===== src/rtl/video_pkg.sv =====
// Shared 720p timing defaults and pixel type for the video timing compositor.
package video_pkg;

   localparam int HRES_720P   = 1280;
   localparam int VRES_720P   = 720;
   localparam int H_FP_720P   = 110;
   localparam int H_SYNC_720P = 40;
   localparam int H_BP_720P   = 220;
   localparam int V_FP_720P   = 5;
   localparam int V_SYNC_720P = 5;
   localparam int V_BP_720P   = 20;

   typedef logic [23:0] rgb_t;

   function automatic int total_count(int active, int fp, int sync, int bp);
      return active + fp + sync + bp;
   endfunction

   localparam int HTOTAL_720P = total_count(HRES_720P, H_FP_720P, H_SYNC_720P, H_BP_720P);
   localparam int VTOTAL_720P = total_count(VRES_720P, V_FP_720P, V_SYNC_720P, V_BP_720P);

endpackage


===== src/rtl/layer_mux.sv =====
// Fixed-priority layer select: the lowest-index active layer wins, background otherwise.
module layer_mux
   import video_pkg::*;
#(
   parameter int   NUM_LAYERS = 4,
   parameter rgb_t BG_COLOR   = 24'h000000
) (
   input  logic [24*NUM_LAYERS-1:0] layer_pixel,
   input  logic [NUM_LAYERS-1:0]    layer_active,
   output rgb_t                     pixel
);

   // Walk from the lowest priority upward so layer 0 has the final say.
   always_comb begin
      pixel = BG_COLOR;
      for (int i = NUM_LAYERS - 1; i >= 0; i--) begin
         if (layer_active[i]) pixel = layer_pixel[24*i +: 24];
      end
   end

endmodule


===== src/rtl/video_timing_compositor.sv =====
// Raster timing generator with a one-stage registered compositor feeding the HDMI encoder.
module video_timing_compositor
   import video_pkg::*;
#(
   parameter int   HRES       = HRES_720P,
   parameter int   VRES       = VRES_720P,
   parameter int   H_FP       = H_FP_720P,
   parameter int   H_SYNC     = H_SYNC_720P,
   parameter int   H_BP       = H_BP_720P,
   parameter int   V_FP       = V_FP_720P,
   parameter int   V_SYNC     = V_SYNC_720P,
   parameter int   V_BP       = V_BP_720P,
   parameter int   NUM_LAYERS = 4,
   parameter rgb_t BG_COLOR   = 24'h000000
) (
   input  logic                     pixel_clk,
   input  logic                     rst_n,
   output logic signed [11:0]       hpos,
   output logic signed [11:0]       vpos,
   output logic                     fsync,
   input  logic [24*NUM_LAYERS-1:0] layer_pixel,
   input  logic [NUM_LAYERS-1:0]    layer_active,
   output logic [23:0]              rgb,
   output logic                     hsync,
   output logic                     vsync,
   output logic                     de,
   output logic [15:0]              frame_cnt
);

   localparam int HTOTAL = total_count(HRES, H_FP, H_SYNC, H_BP);
   localparam int VTOTAL = total_count(VRES, V_FP, V_SYNC, V_BP);

   localparam logic [11:0] H_LAST   = 12'(HTOTAL - 1);
   localparam logic [11:0] V_LAST   = 12'(VTOTAL - 1);
   localparam logic [11:0] H_ACT    = 12'(HRES);
   localparam logic [11:0] V_ACT    = 12'(VRES);
   localparam logic [11:0] HS_START = 12'(HRES + H_FP);
   localparam logic [11:0] HS_END   = 12'(HRES + H_FP + H_SYNC);
   localparam logic [11:0] VS_START = 12'(VRES + V_FP);
   localparam logic [11:0] VS_END   = 12'(VRES + V_FP + V_SYNC);

   logic [11:0] h_q;
   logic [11:0] v_q;
   logic        de_next;
   logic        hsync_next;
   logic        vsync_next;
   rgb_t        sel_rgb;

   always_ff @(posedge pixel_clk or negedge rst_n) begin
      if (!rst_n) begin
         h_q <= '0;
         v_q <= '0;
      end else if (h_q == H_LAST) begin
         h_q <= '0;
         v_q <= (v_q == V_LAST) ? 12'd0 : v_q + 12'd1;
      end else begin
         h_q <= h_q + 12'd1;
      end
   end

   assign hpos = $signed(h_q);
   assign vpos = $signed(v_q);

   // First blanking line start; counters sit at (0,0) in reset so this stays low there.
   assign fsync = (h_q == 12'd0) && (v_q == V_ACT);

   always_ff @(posedge pixel_clk or negedge rst_n) begin
      if (!rst_n)     frame_cnt <= '0;
      else if (fsync) frame_cnt <= frame_cnt + 16'd1;
   end

   assign de_next    = (h_q < H_ACT) && (v_q < V_ACT);
   assign hsync_next = (h_q >= HS_START) && (h_q < HS_END);
   assign vsync_next = (v_q >= VS_START) && (v_q < VS_END);

   layer_mux #(
      .NUM_LAYERS (NUM_LAYERS),
      .BG_COLOR   (BG_COLOR)
   ) u_layer_mux (
      .layer_pixel  (layer_pixel),
      .layer_active (layer_active),
      .pixel        (sel_rgb)
   );

   always_ff @(posedge pixel_clk or negedge rst_n) begin
      if (!rst_n) begin
         rgb   <= '0;
         de    <= 1'b0;
         hsync <= 1'b0;
         vsync <= 1'b0;
      end else begin
         rgb   <= de_next ? sel_rgb : 24'h000000;
         de    <= de_next;
         hsync <= hsync_next;
         vsync <= vsync_next;
      end
   end

endmodule


===== config.mk =====
export PLATFORM = ihp-sg13g2
export DESIGN_NAME = video_timing_compositor
export DESIGN_NICKNAME = d
export VERILOG_FILES = /design/src/rtl/video_pkg.sv /design/src/rtl/layer_mux.sv /design/src/rtl/video_timing_compositor.sv
export SDC_FILE = /design/constraint.sdc
export NUM_CORES = 1
export LEC_CHECK = 0
export BUFFER_PORTS_ARGS = -buffer_cell sg13g2_buf_1
export CAP_MARGIN = 5
export CORE_MARGIN = 24
export CORE_UTILIZATION = 53
export CTS_CLUSTER_SIZE = 5
export DETAILED_ROUTE_END_ITERATION = 10
export GPL_ROUTABILITY_DRIVEN = 0
export HOLD_SLACK_MARGIN = 0.05
export PLACE_DENSITY = 0.91
export SLEW_MARGIN = 5
export SYNTH_ARGS = -nofsm -noshare
export SYNTH_HDL_FRONTEND = slang
export SYNTH_SLANG_ARGS = --single-unit

===== constraint.sdc =====
create_clock -name pixel_clk -period 2.53 [get_ports pixel_clk]
set_input_delay 0 -clock pixel_clk [delete_from_list [all_inputs] [get_ports pixel_clk]]
set_output_delay 0 -clock pixel_clk [all_outputs]
set_load 0.03 [all_outputs]

==> results of run 1 <==
-- final timing paths --
check	from	to	slack [ps]	depth (start not counted)
worst max-delay path	vpos[5]$_DFFE_PN0P_	rgb[19]$_DFF_PN0_	860	7
worst min-delay path	rst_n	frame_cnt[11]$_DFFE_PN0P_	250	2
worst max register to register	vpos[5]$_DFFE_PN0P_	rgb[19]$_DFF_PN0_	860	7
worst min register to register	frame_cnt[12]$_DFFE_PN0P_	frame_cnt[12]$_DFFE_PN0P_	290	1
max in group asynchronous	rst_n	vpos[2]$_DFFE_PN0P_	1550	5
min in group pixel_clk	frame_cnt[12]$_DFFE_PN0P_	frame_cnt[12]$_DFFE_PN0P_	290	1
-- cell usage after synthesis --
master,count
dfrbpq_1,67
nor2b_1,51
a21oi_1,30
nor3_1,27
a221oi_1,24
xnor2_1,23
buf_1,21
nand3_1,21
nor2_1,21
o21ai_1,21
nand2_1,17
nand4_1,13
and2_1,9
inv_1,6
xor2_1,6
nor4_1,4
and3_1,3
nand2b_1,3
or2_1,3
and4_1,2
buf_2,2
nor4_2,2
a21o_1,1
a22oi_1,1
buf_4,1
buf_8,1
or3_1,1
or4_1,1
or4_2,1
-- metal layers --
layer | GRT usage (%) | share of wire [%]
Metal5 | 0 | 0.29
Metal3 | 17.8 | 48
Metal4 | 0.408 | 5.5
Metal2 | 26.6 | 47
-- sequential cells by signal, indices dropped and copies added, names as in the netlist --
name	cells
rgb	24
frame_cnt	16
hpos	12
vpos	12
de	1
hsync	1
vsync	1
-- cell families after synthesis --
logic type	synth area share, %
compound gates	13.0
simple gates	25.7
flops	51.1
buf+inv	3.75
xor+xnor	6.55
-- repair_timing --
action,in CTS,in global routing
hold endpoints to repair,25,0
hold buffers,49,0
gates resized for setup,0,0
-- through the flow --
| step | area (um^2) | cells |
|---|---|---|
| after global placement | 7740 | 567 |
| after detailed placement | 7740 | 567 |
| after global routing | 9000 | 646 |
| final | 9000 | 646 |
| after CTS | 9000 | 646 |
| after floorplan | 6430 | 383 |
-- cell usage in the layout (no fill, tap or decap) --
| master | count |
|---|---|
| buf_1 | 209 |
| dfrbpq_1 | 67 |
| nor2b_1 | 51 |
| dlygate4sd3_1 | 49 |
| a21oi_1 | 30 |
| nor3_1 | 27 |
| a221oi_1 | 24 |
| xnor2_1 | 23 |
| nand3_1 | 21 |
| o21ai_1 | 21 |
| nor2_1 | 21 |
| inv_1 | 19 |
| nand2_1 | 17 |
| buf_8 | 16 |
| nand4_1 | 13 |
| and2_1 | 9 |
| xor2_1 | 6 |
| nor4_1 | 4 |
| nand2b_1 | 3 |
| or2_1 | 3 |
| and3_1 | 3 |
| nor4_2 | 2 |
| and4_1 | 2 |
| or4_2 | 1 |
| or3_1 | 1 |
| a21o_1 | 1 |
| or4_1 | 1 |
| a22oi_1 | 1 |
| buf_4 | 1 |
-- power groups by stage --
| stage | sequential (mW) | combinational (mW) | clock [mW] |
|---|---|---|---|
| floorplan | 1.50 | 0.0550 | 0 |
| global placement | 1.47 | 0.170 | 0 |
| detailed placement | 1.47 | 0.176 | 0 |
| CTS | 1.46 | 0.237 | 0.803 |
| global route | 1.46 | 0.274 | 0.867 |
| finish | 1.46 | 0.258 | 0.804 |
-- final cells by class --
class                           instances  area (um^2)  area share [%]
Timing Repair Buffer                  258         2320            25.7
Inverter                                6         32.7           0.363
Sequential cell                        67         3280            36.5
Multi-Input combinational cell        285         2900            32.3
Clock buffer                           17          392            4.35
Clock inverter                         13         70.8           0.786
==> impl_metrics.ini, run 1 <==
[sta]
drv_fanout = 1
setup_tns_ps = 0
postLayoutSetupSlackWorst_ps = 862
fmax_mhz = 600
hold_violations = 0
final-setup-viol-count = 0
whs_ps = 251
maxSlewHeadroom_pct = 76.8
rsz0062_at_grt = false
max_slew.worst_pin.slew_ps = 582
slew_violations = 0
fin_skew_ps = 4.47
period_minus_slack_ps = 1670
period_share_pct = 65.9

[setup_path]
cp-start-kind = flip-flop
slowest_delay_ps = 450
slowest_stage = nor3_1
path_cells = buf_1 -> and3_1 -> a21oi_1 -> nor2_1 -> nor3_1 -> buf_1 -> nor2b_1
cp_max_fo = 8
worstPathArrival_ps = 1870
crit_top_cell = buf_1
crit_required_ps = 2730
critPathKind = flip-flop to flip-flop
crit_buf_inv = 2
path_delay_family = simple AND/OR/NAND/NOR gates
end_kind = flip-flop

[routing]
drt-metal2-wl_um = 9240
post_drt_wl_per_cell_um = 30.7
vias = 4054
drt-total-wl_um = 19900
antenna_left = 0
routed_via_density = 6.28
drtPass1Iterations = 5
drtIter0Drc = 370
wl_metal3_um = 9460
wl_metal4_um = 1100
drc = 0

[yosys]
synth_cell_types = 29
avgSynthCellArea_um2 = 16.8
synthCells = 383
yosys_warnings = 1
ys_top_cells_by_area = dfrbpq_1, nor2b_1, a221oi_1
yosysTopAreaCellShare_pct = 51.1
yosysSeqAreaShare_pct = 51.1
synth_nets = 485
syn_area_mm2 = 0.00643
synth_top_area_cell = dfrbpq_1
synth-seq-cells = 67

[floorplan]
core_area_mm2 = 0.0116
tap_cells = 0
initial_core_util_pct = 55.3
die_w_um = 158
die_y_um = 158
die-area_mm2 = 0.0250
io-pin-count = 170
rows = 28

[run_status]
violations = max-fanout violations
run_status = complete, but fails checks

[cts]
htreeDepth = 4
clk_latency_ps = 330
clock-sinks = 67
clk_pin_slew_ps = 30
clock_path_buffers = 2
clockRootBuffer = buf_4
cts_tree = built
cts_buffers = 17
postCtsSetupBuffers = 0

[grt]
grt_max_degree = 17
grtUsageTotal_pct = 10.9
grt_pass1_vias = 4070
grt-ovfl-total = 0
antenna_found_initial = 0
grt_pass1_wl_um = 29800

[place]
preCtsSetupSlack_ps = 905
dp_hpwl_um = 13500
port-buffer-count = 169

[hold_path]
min_path_type = input pin to asynchronous set/reset pin

[pwr]
p_per_area_mw_per_mm2 = 280
p_comb_share_pct = 10.2
sw_frac_of_total_pct = 18.0
switchingPower_mw = 0.453
irDropWorstVdd_uv = 3240
power.leakage_nw = 243
power_mw = 2.52
clkPwrFrac_pct = 31.9
p_int_mw = 2.07
seq_power_share_pct = 57.9

[final_layout]
layout-drive-gt1-share_pct = 3.10
final_nets = 737
num-fill-cells = 441
final_core_util_pct = 77.4
area_growth_syn_to_layout_pct = 40.0
num_antenna_cells = 0

[flow_run]
drv_cap = 0
Power figures use the tool's default switching activity.
==> run 2: changes to the inputs <==
Settings changed: CORE_UTILIZATION 53 to 49, PLACE_DENSITY 0.91 to 0.85.
Clock period 2.53 ns to 1.74 ns, I/O delays scaled along.
==> impl_metrics.ini, run 2 (same netlist as run 1, synthesis figures left out) <==
[grt]
grtUsageTotal_pct = 10.4
antenna_found_initial = 0
grt-ovfl-total = 0
grt_pass1_wl_um = 30300
grt_pass1_vias = 4062
grt_max_degree = 17

[sta]
hold_violations = 0
maxSlewHeadroom_pct = 86.3
period_minus_slack_ps = 1580
setup_tns_ps = 0
fin_skew_ps = 3.35
final-setup-viol-count = 0
period_share_pct = 90.7
drv_fanout = 1
postLayoutSetupSlackWorst_ps = 162
rsz0062_at_grt = false
slew_violations = 0
max_slew.worst_pin.slew_ps = 345
fmax_mhz = 634

[routing]
drc = 0
post_drt_wl_per_cell_um = 30.6
drt-total-wl_um = 19900
drtIter0Drc = 446
antenna_left = 0
vias = 4205
routed_via_density = 6.46
drtPass1Iterations = 5

[pwr]
p_int_mw = 3.01
p_comb_share_pct = 10.3
seq_power_share_pct = 58.3
power.leakage_nw = 290
switchingPower_mw = 0.630
irDropWorstVdd_uv = 4780
sw_frac_of_total_pct = 17.3
p_per_area_mw_per_mm2 = 402
clkPwrFrac_pct = 31.5

[final_layout]
final_nets = 742
ff_latch_area_mm2 = 0.00328
final_common_cell = buf_1
multi_input_area_mm2 = 0.00291
area_growth_syn_to_layout_pct = 40.8
largest_register = rgb
top_regs = rgb x24, frame_cnt x16
num_antenna_cells = 0
num-fill-cells = 516
layout-drive-gt1-share_pct = 3.84
fin_cells = 651
largest_reg_flops = 24
fin_area_mm2 = 0.00905
final_cell_mix = buf_1, dfrbpq_1, nor2b_1

[setup_path]
worstPathArrival_ps = 1790
cp_max_fo = 7
crit_required_ps = 1950
rr_startpoint = hpos[1]$_DFF_PN0_
rr_worst_depth = 7
cp-start-kind = flip-flop
timing.rr.end = frame_cnt[8]$_DFFE_PN0P_
critPathKind = flip-flop to flip-flop
end_kind = flip-flop
reg2reg_slack_ps = 160

[cts]
clockRootBuffer = buf_4
cts_tree = built
clock-sinks = 67
clk_latency_ps = 330
cts_buffers = 17
htreeDepth = 4
clock_path_buffers = 2
clk_pin_slew_ps = 30

[hold_path]
min_to = frame_cnt[15]$_DFFE_PN0P_
min_path_type = flip-flop to flip-flop
hold_start = frame_cnt[15]$_DFFE_PN0P_
min_path_cells = 1

[floorplan]
initial_core_util_pct = 51.3
die_y_um = 163
core_area_mm2 = 0.0125
die_w_um = 163
io-pin-count = 170
tap_cells = 0
rows = 29
die-area_mm2 = 0.0264

[run_status]
violations = max-fanout violations
run_status = complete, but fails checks

[place]
port-buffer-count = 169
dp_hpwl_um = 13700
dpl.cell_count = 571
preCtsSetupSlack_ps = 145
dpl_cell_area_mm2 = 0.00777

[flow_run]
drv_cap = 0
## run 2: cell types whose count changed in the layout (fill, tap and decap cells not counted)
cell	previous run	this run
buf_1	209	210
nor2_2	0	1
nor2_1	21	20
buf_4	1	2
buf_2	0	3
## run 2: metal layers
metal / vias to the layer above / track usage, % / wire length (um)
Metal4: 18 / 0.704 / 1700
Metal5: - / 0 / 58
Metal1: 1948 / - / -
Metal2: 1933 / 27.0 / 9320
Metal3: 306 / 15.4 / 8850
## run 2: final cells by class
class | count | area share [%]
repair buffers | 263 | 26.1
clock inverters | 13 | 0.782
flip-flops and latches | 67 | 36.3
clock buffers | 17 | 4.33
multi-input cells | 285 | 32.1
inverters | 6 | 0.361
## run 2: how the worst max path moves through the flow
stage / start / to / depth (start not counted)
finish: hpos[1]$_DFF_PN0_ / frame_cnt[8]$_DFFE_PN0P_ / 7
global route: hpos[1]$_DFF_PN0_ / frame_cnt[8]$_DFFE_PN0P_ / 7
CTS: vpos[10]$_DFFE_PN0P_ / frame_cnt[8]$_DFFE_PN0P_ / 7
detailed placement: vpos[9]$_DFFE_PN0P_ / frame_cnt[8]$_DFFE_PN0P_ / 7
global placement: hpos[1]$_DFF_PN0_ / frame_cnt[3]$_DFFE_PN0P_ / 7
floorplan: hpos[1]$_DFF_PN0_ / frame_cnt[4]$_DFFE_PN0P_ / 5
## run 2: timing repair
| action | 4_1_cts | 5_1_grt |
|---|---|---|
| setup buffers | 0 | 1 |
| endpoints found under the setup margin | 0 | 6 |
| endpoints found under the hold margin | 27 | 0 |
| resized for setup | 0 | 2 |
| hold buffers | 49 | 0 |
## run 2: power groups by stage
stage / sequential [mW] / clock [mW] / combinational [mW]
6_report: 2.12 / 1.14 / 0.373
5_1_grt: 2.12 / 1.24 / 0.399
4_1_cts: 2.12 / 1.17 / 0.345
3_5_place_dp: 2.14 / 0 / 0.256
3_3_place_gp: 2.14 / 0 / 0.250
2_1_floorplan: 2.19 / 0 / 0.0800
## run 2: stage by stage
step	power [mW]	hold slack (ps)	util, %
3_5_place_dp	2.39	190	62.1
3_3_place_gp	2.39	189	62.1
2_1_floorplan	2.27	97.0	-
6_report	3.64	282	72.3
5_1_grt	3.76	272	72.3
4_1_cts	3.63	256	72.2
## run 2: worst max-delay path, stage by stage (launching register included)
cell,delay (ps)
dfrbpq_1,230
or4_2,300
or2_1,140
nor4_2,210
buf_2,170
buf_1,170
nand3_1,130
xnor2_1,120
==> run 3: changes to the inputs <==
Settings changed: CORE_UTILIZATION 49 to 45, PLACE_DENSITY 0.85 to 0.79.
==> impl_metrics.ini, run 3 (same netlist as run 1, synthesis figures left out) <==
[hold_path]
min_path_type = input pin to flip-flop
hold_start = layer_pixel[39]

[final_layout]
final_cell_mix = buf_1, dfrbpq_1, nor2b_1
final_common_cell = buf_1
final_nets = 739
largest_register = rgb
top_regs = rgb x24, frame_cnt x16
layout-drive-gt1-share_pct = 3.55
largest_reg_flops = 24
num_antenna_cells = 0
area_growth_syn_to_layout_pct = 40.8

[setup_path]
cp-start-kind = flip-flop
timing.rr.end = frame_cnt[3]$_DFFE_PN0P_
endpoint = frame_cnt[3]$_DFFE_PN0P_
reg2reg_slack_ps = 150
cp_max_fo = 8
crit_required_ps = 1950
rr_worst_depth = 8
critPathKind = flip-flop to flip-flop
rr_startpoint = vpos[9]$_DFFE_PN0P_
crit_path_start = vpos[9]$_DFFE_PN0P_
end_kind = flip-flop
worstPathArrival_ps = 1800

[cts]
clk_latency_ps = 330
cts_buffers = 17
clk_pin_slew_ps = 30
clockRootBuffer = buf_4
clock-sinks = 67
clock_path_buffers = 2
cts_resized = 0
htreeDepth = 4
cts_tree = built

[sta]
rsz0062_at_grt = false
hold_violations = 0
slew_violations = 0
drv_fanout = 1
period_share_pct = 91.3
setup_tns_ps = 0
maxSlewHeadroom_pct = 84.1
final-setup-viol-count = 0
postLayoutSetupSlackWorst_ps = 152
fin_skew_ps = 3.12
max_slew.worst_pin.slew_ps = 398
fmax_mhz = 630
period_minus_slack_ps = 1590

[grt]
antenna_found_initial = 0
grt-ovfl-total = 0
grt_max_degree = 17
grt_pass1_vias = 3865
grtUsageTotal_pct = 8.70
grt_pass1_wl_um = 27600

[routing]
vias = 3792
antenna_left = 0
routed_via_density = 5.85
drc = 0
post_drt_wl_per_cell_um = 27.3
drtIter0Drc = 304
drt-total-wl_um = 17700
drtPass1Iterations = 4

[floorplan]
rows = 30
initial_core_util_pct = 47.4
die-area_mm2 = 0.0281
die_w_um = 168
io-pin-count = 170
die_y_um = 168
tap_cells = 0
core_area_mm2 = 0.0136

[run_status]
violations = max-fanout violations
run_status = complete, but fails checks

[pwr]
p_per_area_mw_per_mm2 = 400
power.leakage_nw = 351
irDropWorstVdd_uv = 8000

[place]
port-buffer-count = 169
dp_hpwl_um = 13400
preCtsSetupSlack_ps = 142

[flow_run]
drv_cap = 0
[run 3: power by group]
group,total [mW],switching [mW],internal (mW)
clock,1.14,0.429,0.713
sequential,2.12,0.00577,2.11
combinational,0.356,0.179,0.177
total,3.62,0.613,3.00
[run 3: timing repair]
| action | in CTS | in global routing |
|---|---|---|
| hold buffers | 49 | 0 |
| endpoints found under the hold margin | 28 | 0 |
| setup buffers | 0 | 1 |
| setup endpoints to repair | 0 | 1 |
[run 3: layout make-up]
cell class,instances,area [um^2]
clock inverter,13,70.8
sequential,67,3280
fill,624,4500
timing repair buffer,260,2370
clock buffer,17,392
inverter,6,32.7
multi-input combinational,285,2900
[run 3: worst max-delay path: stages (launching register included)]
cell and delay, ps:
dfrbpq_1 230, nor2b_1 180, nand4_1 150, buf_4 120, nor4_2 180, buf_1 200
buf_1 190, nand3_1 120, xnor2_1 100
[run 3: worst min path at each step]
stage	slack, ps	endpoint	cells after the start
2_1_floorplan	100	de$_DFF_PN0_	0
3_3_place_gp	190	rgb[18]$_DFF_PN0_	3
3_5_place_dp	190	rgb[0]$_DFF_PN0_	3
4_1_cts	270	rgb[15]$_DFF_PN0_	6
5_1_grt	270	rgb[22]$_DFF_PN0_	6
6_report	290	rgb[15]$_DFF_PN0_	6
[run 3: through the flow]
stage | power [mW] | utilization, % | cell area, um^2 | instances | hold slack (ps)
global placement | 2.39 | 57.4 | 7780 | 568 | 189
global route | 3.75 | 66.8 | 9050 | 648 | 267
CTS | 3.63 | 66.7 | 9040 | 647 | 268
floorplan | 2.27 | - | 6430 | 383 | 97.0
finish | 3.62 | 66.8 | 9050 | 648 | 286
detailed placement | 2.39 | 57.4 | 7780 | 568 | 189
[run 3: per-layer routing]
| metal | GRT usage (%) | wire, um | up-vias |
|---|---|---|---|
| Metal1 | - | - | 1941 |
| Metal2 | 20.4 | 8270 | 1716 |
| Metal3 | 14.8 | 8790 | 135 |
| Metal4 | 0.222 | 618 | 0 |
| Metal5 | 0 | 0 | - |
